[src/rtl/eot_gen_pkg.sv]
// Shared types for the end-of-transfer tagger: FSM states, eot bit positions,
// the output beat layout and the config clamp helper.
package eot_gen_pkg;

  typedef enum logic {
    IDLE = 1'b0,
    RUN  = 1'b1
  } state_t;

  localparam int EOT_ROW   = 0;
  localparam int EOT_WIN   = 1;
  localparam int EOT_BURST = 2;

  localparam int BEAT_W_DATA = 8;
  localparam int BEAT_W_X    = 5;
  localparam int BEAT_W_Y    = 5;

  typedef struct packed {
    logic [BEAT_W_DATA-1:0] data;
    logic [2:0]             eot;
    logic [BEAT_W_X-1:0]    x;
    logic [BEAT_W_Y-1:0]    y;
  } beat_t;

  // Zero means one; anything beyond the supported maximum saturates.
  function automatic int unsigned clamp_cfg(input int unsigned v, input int unsigned vmax);
    if (v == 0)
      return 1;
    else if (v > vmax)
      return vmax;
    else
      return v;
  endfunction

endpackage

[src/rtl/eot_gen_nd_skid_buffer.sv]
// Two-entry skid buffer: registered outputs, upstream ready depends only on
// local state.
module skid_buffer #(
  parameter int W = 8
) (
  input  logic         clk,
  input  logic         rst,
  input  logic         i_valid,
  input  logic [W-1:0] i_data,
  output logic         o_ready,
  output logic         o_valid,
  input  logic         i_ready,
  output logic [W-1:0] o_data,
  output logic         o_empty
);

  logic         r_v0;
  logic         r_v1;
  logic [W-1:0] r_d0;
  logic [W-1:0] r_d1;
  logic         w_push;
  logic         w_pop;

  assign o_ready = ~r_v1;
  assign o_valid = r_v0;
  assign o_data  = r_d0;
  assign o_empty = ~r_v0 & ~r_v1;
  assign w_push  = i_valid & ~r_v1;
  assign w_pop   = r_v0 & i_ready;

  always_ff @(posedge clk) begin
    if (rst) begin
      r_v0 <= 1'b0;
      r_v1 <= 1'b0;
      r_d0 <= '0;
      r_d1 <= '0;
    end else if (!r_v0 || w_pop) begin
      if (r_v1) begin
        r_d0 <= r_d1;
        r_v0 <= 1'b1;
        r_v1 <= 1'b0;
      end else begin
        r_v0 <= w_push;
        if (w_push)
          r_d0 <= i_data;
      end
    end else if (w_push) begin
      // Output stalled: park the new beat in the skid slot.
      r_d1 <= i_data;
      r_v1 <= 1'b1;
    end
  end

endmodule

[src/rtl/eot_gen_nd.sv]
// Run-time sized end-of-transfer tagger: passes a stream through and marks
// row/window/burst ends with x/y. Optional output register: EOT_GEN_ND_OUT_REG_EN.
//
// state | meaning
// IDLE  | waiting for a config handshake; input stream blocked
// RUN   | tagging beats until the last pixel of the last window
module eot_gen_nd
  import eot_gen_pkg::*;
#(
  parameter int W_DATA      = 8,
  parameter int MAX_WIDTH   = 24,
  parameter int MAX_HEIGHT  = 24,
  parameter int MAX_WINDOWS = 1024
) (
  input  logic                               clk,
  input  logic                               rst,
  input  logic                               cfg_valid,
  output logic                               cfg_ready,
  input  logic [$clog2(MAX_WIDTH+1)-1:0]     cfg_width,
  input  logic [$clog2(MAX_HEIGHT+1)-1:0]    cfg_height,
  input  logic [$clog2(MAX_WINDOWS+1)-1:0]   cfg_windows,
  input  logic                               din_valid,
  output logic                               din_ready,
  input  logic [W_DATA-1:0]                  din_data,
  output logic                               dout_valid,
  input  logic                               dout_ready,
  output logic [W_DATA-1:0]                  dout_data,
  output logic [2:0]                         dout_eot,
  output logic [$clog2(MAX_WIDTH)-1:0]       dout_x,
  output logic [$clog2(MAX_HEIGHT)-1:0]      dout_y,
  output logic                               busy
);

  localparam int W_X = $clog2(MAX_WIDTH);
  localparam int W_Y = $clog2(MAX_HEIGHT);
  localparam int W_N = $clog2(MAX_WINDOWS);

  state_t         r_state;
  state_t         w_state_nxt;
  logic [W_X-1:0] r_x;
  logic [W_X-1:0] r_w_m1;
  logic [W_Y-1:0] r_y;
  logic [W_Y-1:0] r_h_m1;
  logic [W_N-1:0] r_win;
  logic [W_N-1:0] r_n_m1;
  logic           w_run;
  logic           w_hs;
  logic           w_cfg_hs;
  logic           w_up_ready;
  logic           w_buf_empty;
  logic [2:0]     w_eot;

  assign w_run     = (r_state == RUN);
  assign busy      = w_run;
  assign din_ready = w_up_ready & w_run;
  assign w_hs      = din_valid & din_ready;
  assign cfg_ready = ~w_run & w_buf_empty;
  assign w_cfg_hs  = cfg_valid & cfg_ready;

  always_comb begin
    w_eot            = '0;
    w_eot[EOT_ROW]   = w_run && (r_x == r_w_m1);
    w_eot[EOT_WIN]   = w_eot[EOT_ROW] && (r_y == r_h_m1);
    w_eot[EOT_BURST] = w_eot[EOT_WIN] && (r_win == r_n_m1);
  end

  always_ff @(posedge clk) begin
    if (rst)
      r_state <= IDLE;
    else
      r_state <= w_state_nxt;
  end

  always_comb begin
    w_state_nxt = r_state;
    case (r_state)
      IDLE:    if (w_cfg_hs) w_state_nxt = RUN;
      RUN:     if (w_hs && w_eot[EOT_BURST]) w_state_nxt = IDLE;
      default: w_state_nxt = IDLE;
    endcase
  end

  // Limits are stored as (value - 1) so the terminal compare is a plain equality.
  always_ff @(posedge clk) begin
    if (rst) begin
      r_x    <= '0;
      r_y    <= '0;
      r_win  <= '0;
      r_w_m1 <= '0;
      r_h_m1 <= '0;
      r_n_m1 <= '0;
    end else if (w_cfg_hs) begin
      r_x    <= '0;
      r_y    <= '0;
      r_win  <= '0;
      r_w_m1 <= W_X'(clamp_cfg(32'(cfg_width), MAX_WIDTH) - 32'd1);
      r_h_m1 <= W_Y'(clamp_cfg(32'(cfg_height), MAX_HEIGHT) - 32'd1);
      r_n_m1 <= W_N'(clamp_cfg(32'(cfg_windows), MAX_WINDOWS) - 32'd1);
    end else if (w_hs) begin
      if (w_eot[EOT_ROW]) begin
        r_x <= '0;
        if (w_eot[EOT_WIN]) begin
          r_y <= '0;
          if (w_eot[EOT_BURST])
            r_win <= '0;
          else
            r_win <= r_win + 1'b1;
        end else begin
          r_y <= r_y + 1'b1;
        end
      end else begin
        r_x <= r_x + 1'b1;
      end
    end
  end

`ifdef EOT_GEN_ND_OUT_REG_EN
  localparam int W_BEAT = W_DATA + 3 + W_X + W_Y;

  logic [W_BEAT-1:0] w_beat_in;
  logic [W_BEAT-1:0] w_beat_out;
  logic              w_buf_in_valid;

  assign w_beat_in      = {din_data, w_eot, r_x, r_y};
  assign w_buf_in_valid = din_valid & w_run;

  skid_buffer #(
    .W (W_BEAT)
  ) u_skid (
    .clk     (clk),
    .rst     (rst),
    .i_valid (w_buf_in_valid),
    .i_data  (w_beat_in),
    .o_ready (w_up_ready),
    .o_valid (dout_valid),
    .i_ready (dout_ready),
    .o_data  (w_beat_out),
    .o_empty (w_buf_empty)
  );

  assign {dout_data, dout_eot, dout_x, dout_y} = w_beat_out;
`else
  assign w_up_ready  = dout_ready;
  assign w_buf_empty = 1'b1;
  assign dout_valid  = din_valid & w_run;
  assign dout_data   = din_data;
  assign dout_eot    = w_eot;
  assign dout_x      = r_x;
  assign dout_y      = r_y;
`endif

endmodule

[config.mk]
export PLATFORM = asap7
export DESIGN_NAME = eot_gen_nd
export DESIGN_NICKNAME = d
export VERILOG_FILES = /design/src/rtl/eot_gen_pkg.sv /design/src/rtl/eot_gen_nd_skid_buffer.sv /design/src/rtl/eot_gen_nd.sv
export SDC_FILE = /design/constraint.sdc
export NUM_CORES = 1
export LEC_CHECK = 0
export BUFFER_PORTS_ARGS = -buffer_cell BUFx2_ASAP7_75t_R
export CORE_UTILIZATION = 56
export CORNER = BC
export DETAILED_ROUTE_END_ITERATION = 10
export GPL_ROUTABILITY_DRIVEN = 0
export PLACE_DENSITY = 0.78
export SLEW_MARGIN = 0
export SYNTH_ARGS = -nofsm -noshare
export SYNTH_HDL_FRONTEND = slang
export SYNTH_SLANG_ARGS = --single-unit
[constraint.sdc]
# times in ps, capacitances in fF
create_clock -name clk -period 240 [get_ports clk]
set_input_delay 48 -clock clk [delete_from_list [all_inputs] [get_ports clk]]
set_output_delay 48 -clock clk [all_outputs]
set_load 5 [all_outputs]
======== After elaboration in Yosys (flattened, before gate mapping) ========
Cells that the tools add are included.
Widths: inputs -> output; s select.
operators by class
  magnitude comparators ................... 3
  eq/ne operators ......................... 3
  add/subtract/negate cells ............... 6
  bitwise gates (word level) .............. 5
  muxes and demuxes ....................... 18
  reduce and logical (&&, ||, !) cells .... 10
operators with widths
  operator               number
  $mux 10                5
  $mux 5                 10
  $gt 11x11->1 const B   1
  $logic_not 11->1       1
  $add 10x1->10 const B  1
  $add 5x1->5 const B    2
  $eq 10x10->1           1
  $eq 5x5->1             2
  $gt 5x5->1 const B     2
  $logic_not 5->1        2
  $sub 10x1->10 const B  1
  $sub 5x1->5 const B    2
  $and 1x1->1            4
  $logic_and 1x1->1      4
  $reduce_and 3->1       1
  $mux 1                 2
  $pmux 1 s2             1
  $reduce_and 2->1       1
  $reduce_or 2->1        1
  $not 1->1              1
word-level totals
  output and inout bits ................... 25
  word-level logic and storage cells ...... 52
  input bits .............................. 34
  register bits after elaboration ......... 41

======== Longest topological paths before layout ========
Gate-level depths: netlist of the first run.
  word-level depth ........................ 7
  gate-level depth with buffers ........... 7
  depth with buffers taken out ............ 5

======== Worst setup path before layout of the first run ========
Ideal clock, no wire load.
  kind .................................... register to register
  start point ............................. reg r_state (netlist: busy)
  end point ............................... reg r_win[7]
  cell stages (with the launch flop) ...... 8
  data required time ...................... 229.9 ps
  arrival ................................. 224.6 ps
  period minus slack after synthesis ...... 234.7 ps
  buffers on the path ..................... 2
  library setup time ...................... 10.1 ps
  slack ................................... 5.3 ps
  cells stage by stage .................... DFFHQNx1 > BUFx3 > INVx2 > NAND3x1 > OR5x1 > BUFx2 > OR5x1 > OA211x2
on the way
  cells in the longest elaborated chain, start to end .. 4
  elaborated cells on any way between the ends .. 10
  those cells by class .................... mux (1); bitwise (4); reduce/logical (5)
RTL lines
  element                                                   RTL line           source
  from (decl)                                               eot_gen_nd.sv:38   state_t r_state;
  from (signal assigned)                                    eot_gen_nd.sv:71   r_state <= w_state_nxt;
  branches (longest 4 deep; another with $reduce_and 3->1)  n/a
  to (signal assigned)                                      eot_gen_nd.sv:107  r_win <= r_win + 1'b1;
  to (decl)                                                 eot_gen_nd.sv:44   logic [W_N-1:0] r_win;
Parallel ways; which one is timed is not known.
A chain may end at the register's enable or synchronous reset.

======== Final worst setup path of the first run ========
  start point ............................. reg r_y[2] (netlist: dout_y[2])
  end point ............................... out dout_eot[2]
on the way
  cells in the longest elaborated chain, start to end .. 3
RTL lines
  element                 RTL line           source
  from (decl)             eot_gen_nd.sv:42   logic [W_Y-1:0] r_y;
  from (signal assigned)  eot_gen_nd.sv:109  r_y <= r_y + 1'b1;
  $eq 5x5->1              eot_gen_nd.sv:63   w_eot[EOT_WIN] = w_eot[EOT_ROW] && (r_y == r_h_m1);
  $logic_and 1x1->1       eot_gen_nd.sv:63
  $logic_and 1x1->1       eot_gen_nd.sv:64   w_eot[EOT_BURST] = w_eot[EOT_WIN] && (r_win == r_n_m1);
  to (decl)               eot_gen_nd.sv:28   output logic [2:0] dout_eot,
Every way passes these cells.

==> implementation parameters, run 1 <==
Parameter                              Value

Yosys
  Largest cells by area after synthesis    DFFHQNx1 (29%), XOR2x2 (7.5%), OR4x1 (4.3%)
  Flip-flop and latch count after synthesis    slightly above 40
  Yosys top cell area share    29.4%
  Netlist cell types    37
  Yosys warning total    1
  Post-synth top cells    DFFHQNx1 (41), INVx1 (34), BUFx2 (21)
  Post-synthesis instance area    40.6 µm²
  Cell with the most instances after synthesis    DFFHQNx1
  Main flop type after synthesis    DFFHQNx1
  Biggest area consumer among synthesized cells    DFFHQNx1
  Share of synthesized flip-flops with an asynchronous set or reset    0%
  Sequential area share after synthesis    29.4%
  Post-synthesis cell count    roughly 320
  Average cell area after synthesis    around 0.13 µm²
  Net Count, Synth    roughly 350

STA
  Post-layout min period    between 200 and 300 ps
  Final Skew    between 3 and 4 ps
  Worst setup margin    -12.6 ps
  Worst-case headroom to the max-slew limit    85.5%
  Worst hold margin    approximately 24 ps
  Slew of the pin with the lowest slew margin    approximately 46 ps
  Final hold vios    0
  Period Utilization, post-route    105%
  Highest achievable clock rate    3960 MHz
  Finish-stage setup viols    2
  Number of pins with negative max-slew slack in the final report    0
  RSZ-0062 raised after global routing    true

Clock network
  CTS tree    built
  Number of sinks on the clock net    just over 40
  Maximum buffer depth of the clock tree    2
  CTS hold repair buffers    0
  H-tree depth    2
  CTS buffer count    5
  Clock latency on the worst-skew pair    between 30 and 40 ps
  Worst-path clk slew    about 27 ps
  CTS Root Cell    BUFx2

Final layout
  Final net count    402
  Proportion of layout cells with a drive suffix above 1    between 40% and 50%
  Growth of design area from synthesis to finish    15.0%
  Final std cell area, no fill    46.7 µm²
  Ant. Diodes    0

Global routing
  Maximum number of pins on one net before global-route repair    23
  Vias in the first global route    ~2700
  Congestion Overflow GR    0
  Total track usage    ~8.4%
  First-pass GRT wire length    1.22 mm

Detailed routing
  Length of routed M4 wiring    just over 90 µm
  DRC viols    0
  Routed length on M3    between 300 and 400 µm
  Average wire per standard cell    1.73 µm
  Iteration-0 DRC Markers    61
  Highest routed layer    M5
  Number of iterations in the first detailed-routing pass    4
  Number of antenna-violating nets in the routed design    0
  Vias after detailed routing    approximately 3000
  M2 Routed Length    ~300 µm
  Number of vias per cell    just under 7
  Detailed Route WL    around 750 µm

Power and ir drop
  Worst IR Drop VDD    0.00376 V
  Power density of the placed cells    roughly 12000 nW/µm²
  Leak pwr    30.2 nW

Worst setup path
  Start-to-end type of the worst setup path    flip-flop to primary output
  Slowest library cell on the worst path    DFFHQNx1
  Endpoint arrival time on the critical path    205 ps
  Cell count of the worst reg-to-reg path    7
  Crit end category    primary output
  Slowest stage delay, CP    ~46 ps
  Cells along the critical path    XOR2x2, OR5x1, OR4x1, NOR2x1, BUFx3
  Data required time at the worst endpoint    between 150 and 200 ps
  CP startpoint kind    flip-flop
  Biggest fanout along the worst timing path    3

Place
  DP Area    approximately 45 µm²
  Number of buffers inserted by port buffering    42
  Detailed Place HPWL    between 500 and 600 µm

Die
  Row count    31
  Number of top-level pins    just under 60
  Effective utilization at floorplan    between 50% and 60%
  Die Wd    ~11 µm
  Y dimension of the die    ~11 µm
  Core region area    between 70 and 80 µm²
  Die footprint    111 µm²

Min path
  Min-Delay Path Class    input pin to flip-flop
  Worst hold path cell count    2

Outcome
  Violated checks    setup timing
  Status    complete, but fails checks

Flow run
  Maximum Capacitance Violations    0
==> layout make-up <==
| class | instances | area, µm² |
|---|---|---|
| flip-flops and latches | 41 | 12.0 |
| multi-input cells | 214 | 25.1 |
| clock inverters | 1 | 0.0729 |
| fillers | 393 | 24.3 |
| repair buffers | 68 | 5.37 |
| inverters | 38 | 1.74 |
| well taps | 62 | 1.81 |
| clock buffers | 7 | 0.554 |
==> power breakdown <==
group          internal, mW  switching (mW)
registers             0.273          0.0111
logic                0.0810          0.0763
clock network        0.0459          0.0841
total                 0.400           0.172
==> critical path: cells and delay by family, from the launching register on <==
kind                      cells  cell delay (ps)
and+or+nand+nor               3               79
DFF                           1               46
xor gates and xnor gates      1               22
buffers and inverters         1               17
==> path summary, 6_finish.rpt <==
kind	end	slack, ps	start
worst min register to register	r_h_m1[3]	43	r_h_m1[3]
worst min-delay path	r_w_m1[3]	24	rst
worst max register to register	r_win[0]	13	dout_y[2]
worst max-delay path	dout_eot[2]	-13	dout_y[2]
==> layer usage <==
layer  track usage, %  up-vias
M5               2.68        0
M7                  0        -
M4               3.20       39
M3               15.2      181
M1                  -     1221
M2               20.2     1527
M6                  0        0
==> registers in the layout (all words and copies together) (netlist names) <==
register,count
dout_x,5
r_h_m1,5
r_w_m1,5
r_n_m1,10
busy,1
dout_y,5
r_win,10
==> metrics by stage <==
step                setup TNS, ps  setup slack, ps  cells  utilization (%)  total power, mW
floorplan                       0             5.26    317                -            0.424
global placement                0             23.0    411             63.3            0.446
detailed placement              0             20.3    411             63.3            0.447
CTS                         -22.2            -11.9    430             65.7            0.573
global route                -33.1            -17.4    431             65.8            0.588
finish                      -23.6            -12.6    431             65.8            0.572
==> timing repair <==
action | 4_1_cts | 5_1_grt
endpoints found under the hold margin | 0 | 0
gates cloned | 0 | 0
setup endpoints to repair | 2 | 3
resized for setup | 7 | 1
pin swaps | 4 | 1
setup buffers | 11 | 1
==> logic make-up after synthesis <==
| family | share of synthesized area [%] |
|---|---|
| flops | 29.4 |
| simple gates | 26.8 |
| fa+ha+maj | 0.323 |
| buf+inv | 8.65 |
| xor+xnor | 10.7 |
| compound gates | 24.1 |
==> layout by cell type (no fill, tap or decap), drive strengths merged, types with 4 or more instances in the layout <==
cell type	synthesis	routed
AO21	13	13
BUF	24	75
AND4	4	4
OR3	18	18
NOR2	14	14
AO31	6	6
AND5	4	4
XOR2	19	19
NAND2	12	12
AND3	19	19
OR2	4	4
INV	38	39
OR5	4	4
DFFHQN	41	41
OR4	17	17
OA21	14	14
AOI211	5	5
XNOR2	8	8
AND2	13	13
OA211	13	13
Note: power is estimated with default switching activity, not from simulation.
==> run 2, diff against run 1 <==
==> constraint.sdc (replaced) <==
# times in ps, capacitances in fF
create_clock -name clk -period 260 [get_ports clk]
set_input_delay 52 -clock clk [delete_from_list [all_inputs] [get_ports clk]]
set_output_delay 52 -clock clk [all_outputs]
set_load 5 [all_outputs]
==> implementation parameters, run 2 (same netlist as run 1, synthesis figures left out) <==
Parameter                              Value

Die
  Row count    31 (unchanged)
  Effective utilization at floorplan    57.2% (unchanged)
  Die Wd    10.5 µm (unchanged)
  Y dimension of the die    10.5 µm (unchanged)
  Die footprint    111 µm² (unchanged)
  Number of top-level pins    59 (unchanged)
  Core region area    71.0 µm² (unchanged)

Clock network
  Worst-path clk slew    28 ps (was 27 ps)
  CTS hold repair buffers    0 (unchanged)
  H-tree depth    2 (unchanged)
  Maximum buffer depth of the clock tree    2 (unchanged)
  CTS tree    built (unchanged)
  CTS Root Cell    BUFx2 (unchanged)
  Number of sinks on the clock net    41 (unchanged)
  Clock latency on the worst-skew pair    41 ps (was 39 ps)
  CTS buffer count    5 (unchanged)

Detailed routing
  Number of antenna-violating nets in the routed design    0 (unchanged)
  Iteration-0 DRC Markers    57 (was 61)
  Vias after detailed routing    2926 (was 2968)
  Number of iterations in the first detailed-routing pass    4 (unchanged)
  Number of vias per cell    6.98 (was 6.89)
  Detailed Route WL    743 µm (was 745 µm)
  DRC viols    0 (unchanged)
  Average wire per standard cell    1.77 µm (was 1.73 µm)

STA
  Slew of the pin with the lowest slew margin    48.0 ps (was 46.5 ps)
  Number of pins with negative max-slew slack in the final report    0 (unchanged)
  Post-layout min period    264 ps
  Highest achievable clock rate    between 3000 and 4000 MHz
  Period Utilization, post-route    102%
  Final hold vios    0 (unchanged)
  Worst setup margin    -4.14 ps (was -12.6 ps)
  Finish-stage setup viols    2 (unchanged)
  Final Skew    4.79 ps (was 3.79 ps)
  Worst-case headroom to the max-slew limit    85.0% (was 85.5%)
  RSZ-0062 raised after global routing    true (unchanged)

Final layout
  Growth of design area from synthesis to finish    13.4% (was 15.0%)
  Most frequent standard cell in the layout excluding fill and tap cells    BUFx2 (unchanged)
  Post-layout util    64.9% (was 65.8%)
  Fin cells    419 (was 431)
  Regs by FF count    r_n_m1 (10), r_win (10) (unchanged)
  Final net count    391 (was 402)
  Proportion of layout cells with a drive suffix above 1    44.5% (was 46.3%)
  Commonest cells after routing, fill and taps aside    BUFx2 (45), DFFHQNx1 (35), INVx1 (34) (was BUFx2 (46), DFFHQNx1 (36), INVx1 (33))
  Ant. Diodes    0 (unchanged)
  Number of fill cells in the layout    396 (was 393)

Place
  Worst slack, placed    33.4 ps (was 20.3 ps)
  Cell total after placement    404 (was 411)
  Number of buffers inserted by port buffering    42 (unchanged)
  Detailed Place HPWL    583 µm (was 586 µm)

Power and ir drop
  Worst IR Drop VDD    0.00365 V (was 0.00376 V)
  Power density of the placed cells    12400 nW/µm² (was 12200 nW/µm²)
  Leak pwr    29.1 nW (was 30.2 nW)
  Post-layout total power    573 µW (was 572 µW)

Worst setup path
  Data required time at the worst endpoint    208 ps (was 192 ps)
  Endpoint arrival time on the critical path    212 ps (was 205 ps)
  Crit end category    primary output (unchanged)
  Biggest fanout along the worst timing path    4 (was 3)
  CP startpoint kind    flip-flop (unchanged)
  Start-to-end type of the worst setup path    flip-flop to primary output (unchanged)

Global routing
  Total track usage    8.31% (was 8.43%)
  Maximum number of pins on one net before global-route repair    23 (unchanged)
  Congestion Overflow GR    0 (unchanged)
  Vias in the first global route    2677 (was 2705)
  First-pass GRT wire length    1.21 mm (was 1.22 mm)

Min path
  Min-Delay Path Class    input pin to flip-flop (unchanged)

Outcome
  Status    complete, but fails checks (unchanged)
  Violated checks    setup timing (unchanged)

Flow run
  Maximum Capacitance Violations    0 (unchanged)
run 2: changes by cell type in the layout (fill, tap and decap cells not counted), sizes merged:
cell / change
INV: -1
BUF: -11
run 2: worst max-delay path, stage by stage (launching register included):
cell and delay (ps):
DFFHQNx1 47, XOR2x2 23, OR5x1 36, OR4x1 37, NOR2x1 10, BUFx3 17
run 2: final cells by class:
class                           count  area (µm²)  share of cell area [%]
Inverter                           38        1.72                    3.74
Clock buffer                        7       0.919                    2.00
Sequential cell                    41        12.0                    26.2
Timing Repair Buffer               57        4.40                    9.57
Tap cell                           62        1.81                    3.93
Multi-Input combinational cell    214        25.1                    54.6
run 2: stage by stage:
stage | setup TNS, ps | hold WS, ps | area, µm²
floorplan | 0 | 40.5 | 40.6
global placement | 0 | 43.0 | 44.3
detailed placement | 0 | 43.1 | 44.3
CTS | -2.86 | 27.6 | 45.9
global route | -15.2 | 27.4 | 46.0
finish | -7.19 | 27.9 | 46.0
run 2: path summary, 6_finish.rpt:
path	to	depth (start not counted)	from	slack, ps
max reg2reg	r_win[7]	6	r_h_m1[2]	40
max	dout_eot[2]	5	r_h_m1[2]	-4
min reg2reg	r_w_m1[3]	1	r_w_m1[3]	44
min	r_h_m1[3]	2	rst	28
run 2: report_power, final:
part,leakage (nW),internal [mW],switching [mW]
sequential,6.96,0.252,0.0108
clock,0.761,0.0865,0.0812
combinational,21.4,0.0726,0.0693
run 2: repair_timing:
item | 4_1_cts | 5_1_grt
endpoints found under the setup margin | 2 | 2
pin swaps | 2 | 2
gates resized for setup | 8 | 0
setup buffers | 6 | 2
run 2: metal layers:
| layer | track usage, % | vias to the layer above | wire length, µm |
|---|---|---|---|
| M1 | - | 1198 | - |
| M6 | 0 | 0 | 0 |
| M4 | 3.38 | 39 | 77 |
| M3 | 14.7 | 132 | 324 |
| M5 | 2.91 | 0 | 27 |
| M2 | 19.8 | 1557 | 313 |
| M7 | 0 | - | 0 |
==> run 3, diff against run 2 <==
--- a/config.mk
+++ b/config.mk
@@ -6,6 +6,7 @@
 export NUM_CORES = 1
 export LEC_CHECK = 0
 export BUFFER_PORTS_ARGS = -buffer_cell BUFx2_ASAP7_75t_R
+export CAP_MARGIN = 20
 export CORE_UTILIZATION = 56
 export CORNER = BC
 export DETAILED_ROUTE_END_ITERATION = 10
==> constraint.sdc (replaced) <==
# times in ps, capacitances in fF
create_clock -name clk -period 260 [get_ports clk]
set_input_delay 26 -clock clk [delete_from_list [all_inputs] [get_ports clk]]
set_output_delay 26 -clock clk [all_outputs]
set_load 5 [all_outputs]
==> implementation parameters, run 3 (same netlist as run 1, synthesis figures left out) <==
Parameter                              Value

Worst setup path
  Crit end category    primary output (unchanged)
  CP startpoint kind    flip-flop (unchanged)
  Start-to-end type of the worst setup path    flip-flop to primary output (unchanged)
  Slowest library cell on the worst path    DFFHQNx2 (was DFFHQNx1)
  Endpoint arrival time on the critical path    226 ps (was 212 ps)
  Slowest stage delay, CP    53 ps (was 47 ps)
  Biggest fanout along the worst timing path    7 (was 4)
  Data required time at the worst endpoint    234 ps (was 208 ps)
  Cells along the critical path    XOR2x2, OR5x2, OR4x1, NOR2x1, BUFx2 (was XOR2x2, OR5x1, OR4x1, NOR2x1, BUFx3)

Final layout
  Ant. Diodes    0 (unchanged)
  Final net count    385 (was 391)
  Regs by FF count    r_n_m1 (10), r_win (10) (unchanged)
  Post-layout util    63.5% (was 64.9%)
  Growth of design area from synthesis to finish    11.0% (was 13.4%)
  Commonest cells after routing, fill and taps aside    BUFx2 (48), DFFHQNx1 (40), INVx1 (34) (was BUFx2 (45), DFFHQNx1 (35), INVx1 (34))
  Fin cells    413 (was 419)
  Proportion of layout cells with a drive suffix above 1    42.5% (was 44.5%)
  Most frequent standard cell in the layout excluding fill and tap cells    BUFx2 (unchanged)

Clock network
  Worst-path clk slew    27 ps (was 28 ps)
  Clock latency on the worst-skew pair    39 ps (was 41 ps)
  CTS tree    built (unchanged)
  Maximum buffer depth of the clock tree    2 (unchanged)
  H-tree depth    2 (unchanged)
  Number of sinks on the clock net    41 (unchanged)
  CTS buffer count    5 (unchanged)
  CTS hold repair buffers    0 (unchanged)
  CTS Root Cell    BUFx2 (unchanged)

STA
  Worst setup margin    7.67 ps (was -4.14 ps)
  Period Utilization, post-route    97.0% (was 102%)
  Post-layout min period    252 ps (was 264 ps)
  Finish-stage setup viols    0 (was 2)
  Number of pins with negative max-slew slack in the final report    0 (unchanged)
  Sum Neg Setup Slack    0 ps (was -7.19 ps)
  Worst-case headroom to the max-slew limit    83.0% (was 85.0%)
  Final Skew    3.07 ps (was 4.79 ps)
  Final hold vios    0 (unchanged)
  Slew of the pin with the lowest slew margin    54.3 ps (was 48.0 ps)
  Highest achievable clock rate    3960 MHz (was 3790 MHz)
  RSZ-0062 raised after global routing    false (was true)

Power and ir drop
  Internal    362 µW (was 412 µW)
  Worst IR Drop VDD    0.00262 V (was 0.00365 V)
  Switching share of total power    29.8% (was 28.2%)
  Clock power share    22.2% (was 29.3%)
  Power density of the placed cells    11400 nW/µm² (was 12400 nW/µm²)
  Leak pwr    27.8 nW (was 29.1 nW)
  Reg power frac    51.0% (was 46.0%)
  Switching power total    154 µW (was 161 µW)
  Logic pwr share    26.7% (was 24.8%)

Detailed routing
  Number of iterations in the first detailed-routing pass    4 (unchanged)
  DRC viols    0 (unchanged)
  Average wire per standard cell    1.77 µm (about the same)
  Iteration-0 DRC Markers    81 (was 57)
  Number of antenna-violating nets in the routed design    0 (unchanged)
  Number of vias per cell    7.07 (was 6.98)
  Detailed Route WL    732 µm (was 743 µm)
  Vias after detailed routing    2919 (was 2926)

Global routing
  Total track usage    8.13% (was 8.31%)
  Vias in the first global route    2642 (was 2677)
  First-pass GRT wire length    1.19 mm (was 1.21 mm)
  Maximum number of pins on one net before global-route repair    23 (unchanged)
  Congestion Overflow GR    0 (unchanged)

Flow run
  Maximum Capacitance Violations    0 (unchanged)

Min path
  Min-Delay Path Class    input pin to flip-flop (unchanged)

Die
  Core region area    71.0 µm² (unchanged)
  Die Wd    10.5 µm (unchanged)
  Die footprint    111 µm² (unchanged)
  Row count    31 (unchanged)
  Y dimension of the die    10.5 µm (unchanged)
  Number of top-level pins    59 (unchanged)
  Effective utilization at floorplan    57.2% (unchanged)

Place
  Cell total after placement    402 (was 404)
  Detailed Place HPWL    590 µm (was 583 µm)
  Worst slack, placed    28.2 ps (was 33.4 ps)
  Number of buffers inserted by port buffering    42 (unchanged)

Outcome
  Status    finished, final reports clean (was complete, but fails checks)
[run 3: cell count changes in the layout (fill, tap and decap cells not counted)]
cell,change
BUFx3,-8
DFFHQNx1,+5
DFFHQNx2,-5
BUFx2,+3
BUFx24,-1
OR5x1,-1
OR5x2,+1
[run 3: path summary, 6_finish.rpt]
| check | from | slack, ps | cells past startpoint | endpoint |
|---|---|---|---|---|
| worst max register to register | dout_y[0] | 29 | 6 | r_win[8] |
| worst min-delay path | rst | 5 | 2 | r_w_m1[3] |
| worst min register to register | r_n_m1[2] | 44 | 1 | r_n_m1[2] |
| worst max-delay path | dout_y[0] | 8 | 5 | dout_eot[2] |
[run 3: what timing repair did]
action	in CTS	in global routing
gates resized for setup	2	0
pin swaps	0	1
setup endpoints to repair	2	2
hold endpoints to repair	0	0
setup buffers	1	3
[run 3: power groups by stage]
stage / logic (mW) / registers, mW / clock network, mW
6_report: 0.138 / 0.263 / 0.115
2_1_floorplan: 0.120 / 0.272 / 0
4_1_cts: 0.137 / 0.263 / 0.115
3_5_place_dp: 0.137 / 0.273 / 0
5_1_grt: 0.143 / 0.264 / 0.121
3_3_place_gp: 0.135 / 0.272 / 0
[run 3: layout make-up]
class | instances | area [µm²]
timing repair buffer | 51 | 3.85
fill | 355 | 25.9
sequential | 41 | 12.0
inverter | 38 | 1.72
tap | 62 | 1.81
multi-input combinational | 214 | 25.2
clock buffer | 7 | 0.554
[run 3: per-layer routing]
layer / wire, µm / vias up / global-route usage, %
M2: 317 / 1542 / 19.9
M4: 75 / 39 / 3.23
M5: 26 / 0 / 2.72
M6: 0 / 0 / 0
M1: - / 1186 / -
M3: 313 / 152 / 14.1
M7: 0 / - / 0
[run 3: critical path: cells and delay by family (launching register included)]
kind | cells | cell delay, ps
xor+xnor | 1 | 22
buf+inv | 1 | 20
flops | 1 | 53
simple gates | 3 | 91
[run 3: stage by stage]
stage / instance area, µm² / hold WS (ps) / total power [mW]
floorplan: 40.6 / 39.0 / 0.392
global placement: 44.1 / 42.3 / 0.408
finish: 45.1 / 4.75 / 0.516
CTS: 44.8 / 3.56 / 0.516
global route: 45.1 / 4.04 / 0.528
detailed placement: 44.1 / 43.6 / 0.409
